File: src/rtl/mdp3_packet_builder.sv
// MDP3 incremental-refresh message builder: serializes one book-update request
// into a 37-byte message driven as five 64-bit beats with packet framing.
module mdp3_packet_builder #(
   parameter int          GAP_CYCLES   = 6,
   parameter logic [31:0] SEQ_INIT     = 32'h021CC2C0,
   parameter logic [31:0] RPT_SEQ_INIT = 32'h0000000C
) (
   input  logic        clk,
   input  logic        reset_n,
   input  logic        req_valid,
   output logic        req_ready,
   input  logic [31:0] SECURITY_ID,
   input  logic [63:0] PRICE,
   input  logic [15:0] QUANTITY,
   input  logic [7:0]  NUM_ORDERS,
   input  logic [1:0]  ACTION,
   input  logic [1:0]  ENTRY_TYPE,
   output logic [63:0] data_in_out,
   output logic        data_valid,
   output logic        start_packet,
   output logic        end_packet
);

   typedef enum logic [1:0] {S_GAP, S_IDLE, S_SEND} state_t;

   localparam state_t      RESET_STATE = (GAP_CYCLES > 1) ? S_GAP : S_IDLE;
   localparam logic [15:0] GAP_LOAD    = 16'(GAP_CYCLES - 1);

   state_t      state_q, state_d;
   logic [2:0]  beat_q, beat_d;
   logic [15:0] gap_q, gap_d;
   logic [31:0] seq_q, seq_d;
   logic [31:0] rpt_q, rpt_d;
   logic [31:0] sec_q, sec_d;
   logic [63:0] price_q, price_d;
   logic [15:0] qty_q, qty_d;
   logic [7:0]  ord_q, ord_d;
   logic [1:0]  act_q, act_d;
   logic [1:0]  ent_q, ent_d;
   logic [63:0] dout_q, dout_d;
   logic        dvalid_q, dvalid_d;
   logic        sop_q, sop_d;
   logic        eop_q, eop_d;
   logic        ready_q, ready_d;
   logic [295:0] msg;

   function automatic logic [15:0] bswap16(input logic [15:0] x);
      return {x[7:0], x[15:8]};
   endfunction

   function automatic logic [31:0] bswap32(input logic [31:0] x);
      return {x[7:0], x[15:8], x[23:16], x[31:24]};
   endfunction

   function automatic logic [63:0] bswap64(input logic [63:0] x);
      return {bswap32(x[31:0]), bswap32(x[63:32])};
   endfunction

   // Byte 0 of the message lands in the top byte of the vector.
   function automatic logic [295:0] build_msg(
      input logic [31:0] seq, input logic [31:0] rpt, input logic [31:0] sec,
      input logic [63:0] price, input logic [15:0] qty, input logic [7:0] ord,
      input logic [1:0] act, input logic [1:0] ent);
      return {bswap32(seq), 64'h3D01000068038001, 6'b0, act, 6'b0, ent,
              bswap32(sec), bswap32(rpt), bswap64(price), bswap16(qty),
              ord, 8'hC9, 24'h000000};
   endfunction

   function automatic logic [63:0] beat_sel(input logic [295:0] m, input logic [2:0] k);
      logic [63:0] b;
      case (k)
         3'd0:    b = m[295:232];
         3'd1:    b = m[231:168];
         3'd2:    b = m[167:104];
         3'd3:    b = m[103:40];
         3'd4:    b = {m[39:0], 24'h000000};
         default: b = 64'h0;
      endcase
      return b;
   endfunction

   always_comb begin
      state_d  = state_q;
      beat_d   = beat_q;
      gap_d    = gap_q;
      seq_d    = seq_q;
      rpt_d    = rpt_q;
      sec_d    = sec_q;
      price_d  = price_q;
      qty_d    = qty_q;
      ord_d    = ord_q;
      act_d    = act_q;
      ent_d    = ent_q;
      dout_d   = 64'h0;
      dvalid_d = 1'b0;
      sop_d    = 1'b1;
      eop_d    = 1'b0;
      msg      = '0;

      case (state_q)
         S_GAP: begin
            gap_d = gap_q - 16'd1;
            if (gap_q <= 16'd1) state_d = S_IDLE;
         end
         S_IDLE: begin
            if (req_valid) begin
               sec_d   = SECURITY_ID;
               price_d = PRICE;
               qty_d   = QUANTITY;
               ord_d   = NUM_ORDERS;
               act_d   = ACTION;
               ent_d   = ENTRY_TYPE;
               beat_d  = 3'd0;
               state_d = S_SEND;
            end
         end
         S_SEND: begin
            if (beat_q == 3'd4) begin
               seq_d   = seq_q + 32'd1;
               rpt_d   = rpt_q + 32'd1;
               gap_d   = GAP_LOAD;
               state_d = RESET_STATE;
            end else begin
               beat_d = beat_q + 3'd1;
            end
         end
         default: state_d = RESET_STATE;
      endcase

      // Outputs are registered, so they are decoded from the next state.
      if (state_d == S_SEND) begin
         msg      = build_msg(seq_q, rpt_q, sec_d, price_d, qty_d, ord_d, act_d, ent_d);
         dout_d   = beat_sel(msg, beat_d);
         dvalid_d = 1'b1;
         sop_d    = 1'b0;
         eop_d    = (beat_d == 3'd4);
      end
      ready_d = (state_d == S_IDLE);
   end

   always_ff @(posedge clk or negedge reset_n) begin
      if (!reset_n) begin
         state_q  <= RESET_STATE;
         beat_q   <= 3'd0;
         gap_q    <= GAP_LOAD;
         seq_q    <= SEQ_INIT;
         rpt_q    <= RPT_SEQ_INIT;
         dout_q   <= 64'h0;
         dvalid_q <= 1'b0;
         sop_q    <= 1'b1;
         eop_q    <= 1'b0;
         ready_q  <= (RESET_STATE == S_IDLE);
      end else begin
         state_q  <= state_d;
         beat_q   <= beat_d;
         gap_q    <= gap_d;
         seq_q    <= seq_d;
         rpt_q    <= rpt_d;
         dout_q   <= dout_d;
         dvalid_q <= dvalid_d;
         sop_q    <= sop_d;
         eop_q    <= eop_d;
         ready_q  <= ready_d;
      end
   end

   // Holding registers are only meaningful once a request has been accepted.
   always_ff @(posedge clk) begin
      sec_q   <= sec_d;
      price_q <= price_d;
      qty_q   <= qty_d;
      ord_q   <= ord_d;
      act_q   <= act_d;
      ent_q   <= ent_d;
   end

   assign req_ready    = ready_q;
   assign data_in_out  = dout_q;
   assign data_valid   = dvalid_q;
   assign start_packet = sop_q;
   assign end_packet   = eop_q;

endmodule

File: config.mk
export PLATFORM = asap7
export DESIGN_NAME = mdp3_packet_builder
export DESIGN_NICKNAME = d
export VERILOG_FILES = /design/src/rtl/mdp3_packet_builder.sv
export SDC_FILE = /design/constraint.sdc
export NUM_CORES = 1
export LEC_CHECK = 0
export ABC_AREA = 1
export ABC_CLOCK_PERIOD_IN_PS = 440
export BUFFER_PORTS_ARGS = -buffer_cell BUFx4_ASAP7_75t_R
export CAP_MARGIN = 20
export CORE_MARGIN = 1
export CORE_UTILIZATION = 45
export CORNER = WC
export CTS_CLUSTER_DIAMETER = 40
export DETAILED_ROUTE_END_ITERATION = 7
export GPL_TIMING_DRIVEN = 0
export HOLD_SLACK_MARGIN = 6.0
export PLACE_DENSITY_LB_ADDON = 0.15
export SYNTH_ARGS = -nofsm -noshare
export SYNTH_HDL_FRONTEND = slang
export SYNTH_SLANG_ARGS = --single-unit
File: constraint.sdc
# times in ps, capacitances in fF
create_clock -name clk -period 440 [get_ports clk]
set_input_delay 44 -clock clk [delete_from_list [all_inputs] [get_ports clk]]
set_output_delay 44 -clock clk [all_outputs]
set_load 1 [all_outputs]
* Word level (Yosys, flattened, before mapping)
Cells that the tools add are included. W data, S select, Z words.
Word-level totals: register bits 277, bits in latches 0, memory bits (writable) 0, bits in read-only memories 0, output and inout bits 68, logic and storage cells 62, memories 0
Cells by class: add/subtract/negate cells 4, multipliers 0, div/mod/pow operators 0, magnitude comparators 1, equal/unequal tests 10, shift-type cells 0, muxes and demuxes 26, bitwise logic cells 0, reductions and logical operators 5
Operators with widths (count):
- $pmux W64 S5 | 1
- $mux W64 | 3
- $add A32 B1 Y32 const B | 2
- $mux W32 | 2
- $mux W16 | 3
- $pmux W16 S2 | 1
- $le A16 B1 Y1 const B | 1
- $mux W8 | 2
- $sub A16 B1 Y16 const B | 1
- $mux W2 | 7
- $eq A3 B2 Y1 const B | 2
- $eq A3 B3 Y1 const B | 2
- $mux W3 | 2
- $pmux W2 S3 | 1
- $pmux W3 S2 | 1
- $eq A2 B1 Y1 const B | 2
- $eq A2 B2 Y1 const B | 2
- $reduce_and A2 Y1 | 2
- $add A3 B1 Y3 const B | 1
- $eq A3 B1 Y1 const B | 1
- $logic_not A3 Y1 | 1
- $mux W1 | 3
- $logic_not A2 Y1 | 1
- $ne A2 B2 Y1 const B | 1
- $reduce_bool A2 Y1 | 1

* Longest topological paths before layout
Gate-level depths: netlist of the first run.
word-level depth 6, gate-level depth with buffers 11

* Worst setup path before layout of the first run
OpenSTA, ideal clock, no wires.
path type reg2reg, from reg, netlist name data_valid, to reg dout_q[31], in the netlist data_in_out[31], library setup time 34.1 ps, arrival time 448.1 ps, data required time 405.9 ps, path slack -42.2 ps, stages on the path, launching flop included 10, period minus slack after synthesis 482.2 ps, path through DFFASRHQNx1 BUFx12f XOR2x2 AOI21x1 NOR2x2 NAND2x2 NOR2x2 BUFx12f AND2x2 OA21x2
RTL lines:
- end signal: assignment | RTL line 159 | dout_q <= dout_d;
- end: declaration | RTL line 40 | logic [63:0] dout_q, dout_d;

==> run metrics, run 1 <==
# IOs 195; Final Core Density 0.645; Min-Delay Path Class input port to flip-flop; CTS Buf Count 36; CP Data Required Time 536 ps; clock buffer depth 3; port buffer count 193; clock skew 12.0 ps; Logic pwr share 0.466; commonest non-fill, non-tap cell in the layout BUFx2; initial core utilization 0.452; Clock Latency Late Sink 144 ps; Tmin final 531 ps; DRC errors left 0; M3 routed WL 2.61 mm; most frequent cells in the layout BUFx2, INVx1, BUFx4; final hold vios 0; cells on worst reg2reg path 11; DRT antenna net count 0; Startpoint Class flip-flop; P per Cell Area 7600 nW/um^2; largest net degree at the start of global routing 55; final slew viol count 0; global-route total usage across every layer 0.117; placed cell count 1913; Congestion Overflow GR 0; Synth Area per Inst 0.139 um^2; Iteration-0 DRC Markers 190; maximum vdd drop 3590 uV; period utilization 1.21; DIE HEIGHT 22.9 um; cell-internal power 1.36 mW; first-pass GRT wire length 7.72 mm; Relative slew margins 0.555; RSZ-0062 raised after global routing yes; RR Endpoint data_in_out[49]; routability cong. 0.573; Non-Filler Instances 2373; Max FO, Critical Path 8; Sw Ratio 0.356; sequential share of power 0.286; Final WS setup -91.0 ps; Post-Place Worst Slack -133 ps; fin nets 2318; Post-Route WL 5.23 mm; CP endpoint data_in_out[49]; P_sw 757 uW; routed len/inst 2.20 um; fmax 1880 MHz; WL M2 2.01 mm; proportion of synthesized flip-flops having asynchronous set or reset 0.549; crit end category flip-flop; share of layout cells above drive strength 1 0.430; Placeable Area 433 um^2; DR vias 15200; synthesized cell area 196 um^2; drt via density 6.41; DPL Wire Length 3.54 mm; worst r2r src data_valid; yosys warns 1; FILL cells 2157; Hold Slack 16.6 ps; failing checks negative setup slack; status finished, violations left; Slew @ Worst Pin 142 ps; synth unique cells 37; CTS tree built; n_diodes 0; Die W 22.9 um; Worst-path clk slew 24 ps; Die Area 523 um^2; Critical Path Source data_valid; Seq/Total Area, Yosys 0.476; Post-synth top flop DFFASRHQNx1; Syn Inst Count 1414; vias in the first global route 14200; Pre-antenna DRT Iters 4; crit path DAT 627 ps; clock share of power 0.248; Area Overhead vs Synth 42.6%; Rows 77; leak pwr 3700 nW; r2r setup slk -91 ps; Crit Path Class flip-flop to flip-flop; H-tree depth 2; CTS Sinks 275; Finish-stage setup viols 149; max_cap viols 0; Yosys reg bits 275; DR WL M4 458 um; root buffer cell BUFx4
[worst min-delay path by stage]
stage                            endpoint      startpoint  slack [ps]  depth (start not counted)
after global routing             sec_q[5]  SECURITY_ID[5]           7                          6
after global placement          gap_q[14]       gap_q[14]          82                          1
after CTS                     price_q[24]       PRICE[24]          10                          6
after detailed placement  data_in_out[30]         reset_n          68                          1
after floorplan                  gap_q[0]         reset_n           1                          0
final                         price_q[24]       PRICE[24]          17                          6
[per-layer routing]
layer  global-route usage  vias to the layer above  share of wire
M4                 0.0261                      158          0.088
M2                  0.279                     8385           0.38
M7                      0                        -              0
M5                 0.0262                        0          0.029
M6                      0                        0              0
M1                      -                     5811              -
M3                  0.242                      865           0.50
[registers in the layout, summed over array words and instances, names as in the netlist, 2 cells and up]
register     count
qty_q           16
ord_q            8
rpt_q           32
ent_q            2
price_q         64
act_q            2
sec_q           32
beat_q           3
seq_q           32
gap_q           16
data_in_out     64
[per-stage QoR]
step | area (um^2) | power [mW] | setup TNS, ps
detailed placement | 228 | 1.37 | -10104
CTS | 270 | 2.09 | -6666
global route | 280 | 2.19 | -10009
global placement | 228 | 1.36 | -10415
finish | 280 | 2.12 | -8634
floorplan | 203 | 1.19 | -2194
[cells in the mapped netlist, types with 4 or more instances]
| cell | n | area [um^2] |
|---|---|---|
| AND2x2 | 33 | 2.89 |
| AND3x1 | 36 | 3.15 |
| AND4x1 | 6 | 0.612 |
| AO21x1 | 143 | 12.5 |
| AOI21x1 | 82 | 9.56 |
| AOI22x1 | 46 | 6.71 |
| BUFx12f | 6 | 1.57 |
| BUFx2 | 66 | 4.81 |
| BUFx3 | 13 | 1.14 |
| BUFx6f | 6 | 0.875 |
| DFFASRHQNx1 | 151 | 57.2 |
| DFFHQNx1 | 124 | 36.2 |
| INVx1 | 246 | 10.8 |
| NAND2x1 | 89 | 7.79 |
| NAND2x2 | 4 | 0.583 |
| NAND3x1 | 12 | 1.92 |
| NOR2x1 | 186 | 16.3 |
| NOR2x2 | 8 | 1.17 |
| NOR3x1 | 11 | 1.76 |
| OA21x2 | 41 | 4.18 |
| OAI21x1 | 10 | 1.17 |
| OR3x1 | 18 | 1.57 |
| OR4x1 | 5 | 0.510 |
| XNOR2x2 | 4 | 0.642 |
| XOR2x2 | 47 | 7.54 |
[kinds of logic (layout without fill, tap and decap cells)]
kind of cell / count (synthesis) / count (layout) / synth area share
AND/OR/NAND/NOR: 414 / 414 / 0.201
buffers and inverters: 345 / 1000 / 0.102
AO/OA/AOI/OAI: 327 / 327 / 0.178
flip-flops: 275 / 275 / 0.476
XOR/XNOR: 52 / 52 / 0.0426
other: 1 / 151 / 0.000223
[area by class of cell]
cell class / instances / area [um^2] / share of cell area
tie: 151 / 6.60 / 0.0236
inverter: 251 / 11.5 / 0.0411
clock buffer: 66 / 9.61 / 0.0344
multi-input combinational: 793 / 86.2 / 0.308
buffer: 86 / 11.8 / 0.0423
tap: 154 / 4.49 / 0.0161
timing repair buffer: 597 / 55.9 / 0.200
sequential: 275 / 93.4 / 0.334
[critical path: stages (launching register included)]
cell	delay [ps]
DFFASRHQNx1	99
BUFx12	51
INVx8	14
NAND2x2	40
AOI211x1	39
NOR2x2	41
NAND2x2	28
NOR2x2	38
BUFx6f	39
BUFx12f	30
NAND2x1	16
AOI21x1	32
[power by group through the flow]
stage	sequential (mW)	clock, mW	combinational, mW
after global routing	0.612	0.551	1.03
after floorplan	0.614	0	0.580
after CTS	0.608	0.531	0.953
final	0.609	0.526	0.990
after detailed placement	0.619	0	0.750
after global placement	0.619	0	0.743
[what timing repair did]
item,4_1_cts,5_1_grt
endpoints found under the setup margin,210,222
pin swaps,51,42
setup buffers,75,42
hold buffers,269,3
hold endpoints to repair,335,3
cloned,10,7
Note: power is estimated with default switching activity, not from simulation.
==> run 2: changes to the inputs <==
Settings changed: ABC_AREA 1 to default.
==> run 2 against run 1 <==
  * Largest cell class unchanged
  * Synthesized cell count decreased by 17%
  * Hold slack gained 3.6 ps
  * Routed wire length decreased by 3.2%
  * Total power rose by 20%
  * Non-clock buffer count increased by 60
  * Via count fell by 2.6%
  * The flow still finishes with violations (negative setup slack)
==> run metrics, run 2 <==
status finished, violations left (unchanged); failing checks negative setup slack (unchanged); Iteration-0 DRC Markers 308 (was 190); Worst Hold Endpoint price_q[39] (was price_q[24]); FILL cells 1864 (was 2157); crit path DAT 651 ps (was 627 ps); hold path start PRICE[39] (was PRICE[24]); clock buffer depth 3 (unchanged); most frequent cells in the layout BUFx2, BUFx4, OA21x2 (was BUFx2, INVx1, BUFx4); synthesized cell area 178 um^2 (was 196 um^2); Worst-path clk slew 22 ps (was 24 ps); H-tree depth 2 (unchanged); Max FO, Critical Path 4 (was 8); n_diodes 0 (unchanged); drt via density 6.76 (was 6.41); maximum vdd drop 3390 uV (was 3590 uV); synth cell count leaders OA21x2, DFFASRHQNx1, NAND2x1 (was INVx1, NOR2x1, DFFASRHQNx1); port buffer count 194 (was 193); cell taking the most area after synthesis DFFASRHQNx1 (unchanged); share of layout cells above drive strength 1 0.578 (was 0.430); top-area cell type share of the netlist area 0.321 (was 0.292); synth unique cells 36 (was 37); Clock Latency Late Sink 138 ps (was 144 ps); Finish-stage setup viols 129 (was 149); Die W 21.9 um (was 22.9 um); initial core utilization 0.456 (was 0.452); CP Data Required Time 546 ps (was 536 ps); Syn Inst Count 1172 (was 1414); r2r setup slk -105 ps (was -91 ps); Seq/Total Area, Yosys 0.523 (was 0.476); cells on worst reg2reg path 7 (was 11); DR WL M4 529 um (was 458 um); Setup Total Neg Slack -9077 ps (was -8634 ps); RR Endpoint seq_q[28] (was data_in_out[49]); CTS Buf Count 36 (unchanged); M3 routed WL 2.51 mm (was 2.61 mm); overall power 2.54 mW (was 2.12 mW); Placeable Area 392 um^2 (was 433 um^2); Final WS setup -105 ps (was -91.0 ps); routability cong. 0.597 (was 0.573); Synth Area per Inst 0.152 um^2 (was 0.139 um^2); Buffers & Inverters on Critical Path 1 (was 4); vias in the first global route 13100 (was 14200); Slew @ Worst Pin 240 ps (was 142 ps); fmax 1840 MHz (was 1880 MHz); Startpoint Class flip-flop (unchanged); Rows 73 (was 77); DRC errors left 0 (unchanged); clock skew 9.62 ps (was 12.0 ps); Pre-antenna DRT Iters 4 (unchanged); Final Core Density 0.675 (was 0.645); largest cells by area after synthesis DFFASRHQNx1, DFFHQNx1, OA21x2, NAND2x1, BUFx2 (was DFFASRHQNx1, DFFHQNx1, NOR2x1, AO21x1, INVx1); most frequent CP cell OR4x1; CP cell instances BUFx6f > OR2x2 > OR5x1 > OR4x1 > OR4x1 > OR3x1 > XOR2x2 (was BUFx12 > INVx8 > NAND2x2 > AOI211x1 > NOR2x2 > NAND2x2 > NOR2x2 > BUFx6f > BUFx12f > NAND2x1 > AOI21x1); Tmin final 545 ps (was 531 ps); period utilization 1.24 (was 1.21); max_cap viols 0 (unchanged); slowest stage delay, CP 101 ps (was 99 ps); Relative slew margins 0.251 (was 0.555); Yosys reg bits 275 (unchanged); CTS tree built (unchanged); P per Cell Area 9620 nW/um^2 (was 7600 nW/um^2); first-pass GRT wire length 7.31 mm (was 7.72 mm); RSZ-0062 raised after global routing yes (unchanged); Min-Delay Path Class input port to flip-flop (unchanged); WL M2 1.88 mm (was 2.01 mm); Top delay family on crit path simple AND/OR/NAND/NOR gates (unchanged); largest net degree at the start of global routing 65 (was 55); Die Area 480 um^2 (was 523 um^2); final hold vios 0 (unchanged); Area Overhead vs Synth 48.2% (was 42.6%); # IOs 195 (unchanged); Critical-path top delay cell DFFASRHQNx1 (unchanged); DRT antenna net count 0 (unchanged); worst hold path depth 4 (was 6); routed len/inst 2.31 um (was 2.20 um); DPL Wire Length 3.22 mm (was 3.54 mm); root buffer cell BUFx4 (unchanged); yosys warns 1 (unchanged); DIE HEIGHT 21.9 um (was 22.9 um); most frequent cell after synthesis OA21x2 (was INVx1); DR vias 14800 (was 15200); Crit Path Class flip-flop to flip-flop (unchanged); Post-synth top flop DFFASRHQNx1 (unchanged); leak pwr 3470 nW (was 3700 nW); Congestion Overflow GR 0 (unchanged); fin nets 2146 (was 2318); Post-Place Worst Slack -162 ps (was -133 ps); global-route total usage across every layer 0.121 (was 0.117); proportion of synthesized flip-flops having asynchronous set or reset 0.549 (unchanged); crit end category flip-flop (unchanged); worst r2r src data_valid (unchanged); CTS Sinks 275 (unchanged); commonest non-fill, non-tap cell in the layout BUFx2 (unchanged); final slew viol count 0 (unchanged); Post-Route WL 5.06 mm (was 5.23 mm)
==> run 2: cell families after synthesis <==
kind of cell / after synthesis / share of synthesized area
AOI/OAI and AO/OA: 315 / 0.194
xor gates and xnor gates: 61 / 0.0550
buffers and inverters: 194 / 0.0620
DFF: 275 / 0.523
other: 1 / 0.000245
and+or+nand+nor: 326 / 0.165
==> run 2: timing repair <==
| action | 4_1_cts | 5_1_grt |
|---|---|---|
| pin swaps | 144 | 69 |
| setup buffers | 82 | 17 |
| endpoints found under the setup margin | 250 | 159 |
| gates cloned | 12 | 0 |
| endpoints found under the hold margin | 277 | 89 |
| gates resized for setup | 273 | 34 |
| hold buffers | 281 | 89 |
==> run 2: power by group <==
group          internal, mW  leakage (nW)  switching [mW]
logic                 0.710          2620           0.484
registers             0.765           691          0.0879
clock network         0.287           159           0.208
==> run 2: worst max-delay path by stage <==
stage | startpoint | endpoint | slack [ps] | depth (start not counted)
2_1_floorplan | data_valid | seq_q[28] | -133 | 7
3_3_place_gp | beat_q[0] | data_in_out[56] | -163 | 9
3_5_place_dp | data_valid | seq_q[28] | -162 | 7
4_1_cts | data_valid | seq_q[28] | -100 | 7
5_1_grt | data_valid | seq_q[28] | -112 | 7
6_report | data_valid | seq_q[28] | -105 | 7
==> run 2: area by class of cell <==
| type | count | area [um^2] | area share |
|---|---|---|---|
| Tap cell | 146 | 4.26 | 0.0161 |
| Inverter | 109 | 4.99 | 0.0189 |
| Sequential cell | 275 | 93.4 | 0.353 |
| Clock inverter | 1 | 0.0729 | 0.000276 |
| Buffer | 70 | 9.33 | 0.0353 |
| Multi-Input combinational cell | 703 | 76.8 | 0.290 |
| Clock buffer | 63 | 8.85 | 0.0335 |
| Timing Repair Buffer | 673 | 60.2 | 0.228 |
| Tie cell | 151 | 6.60 | 0.0250 |
==> run 2: tightest hold or removal path, stage by stage <==
cell and delay, ps:
BUFx2 24, BUFx4 38, BUFx2 30, OA21x2 40
==> run 2: per-layer routing <==
layer,track usage,part of all wire
M2,0.290,0.37
M3,0.246,0.50
M4,0.0311,0.10
M5,0.0239,0.028
M6,0,0
M7,0,0
==> run 2: through the flow <==
stage / std cells / instance area, um^2 / hold slack [ps]
finish: 2191 / 265 / 20.2
global placement: 1662 / 209 / 91.6
detailed placement: 1664 / 210 / 57.6
global route: 2191 / 265 / 8.02
floorplan: 1322 / 185 / 1.16
CTS: 2087 / 256 / 6.05
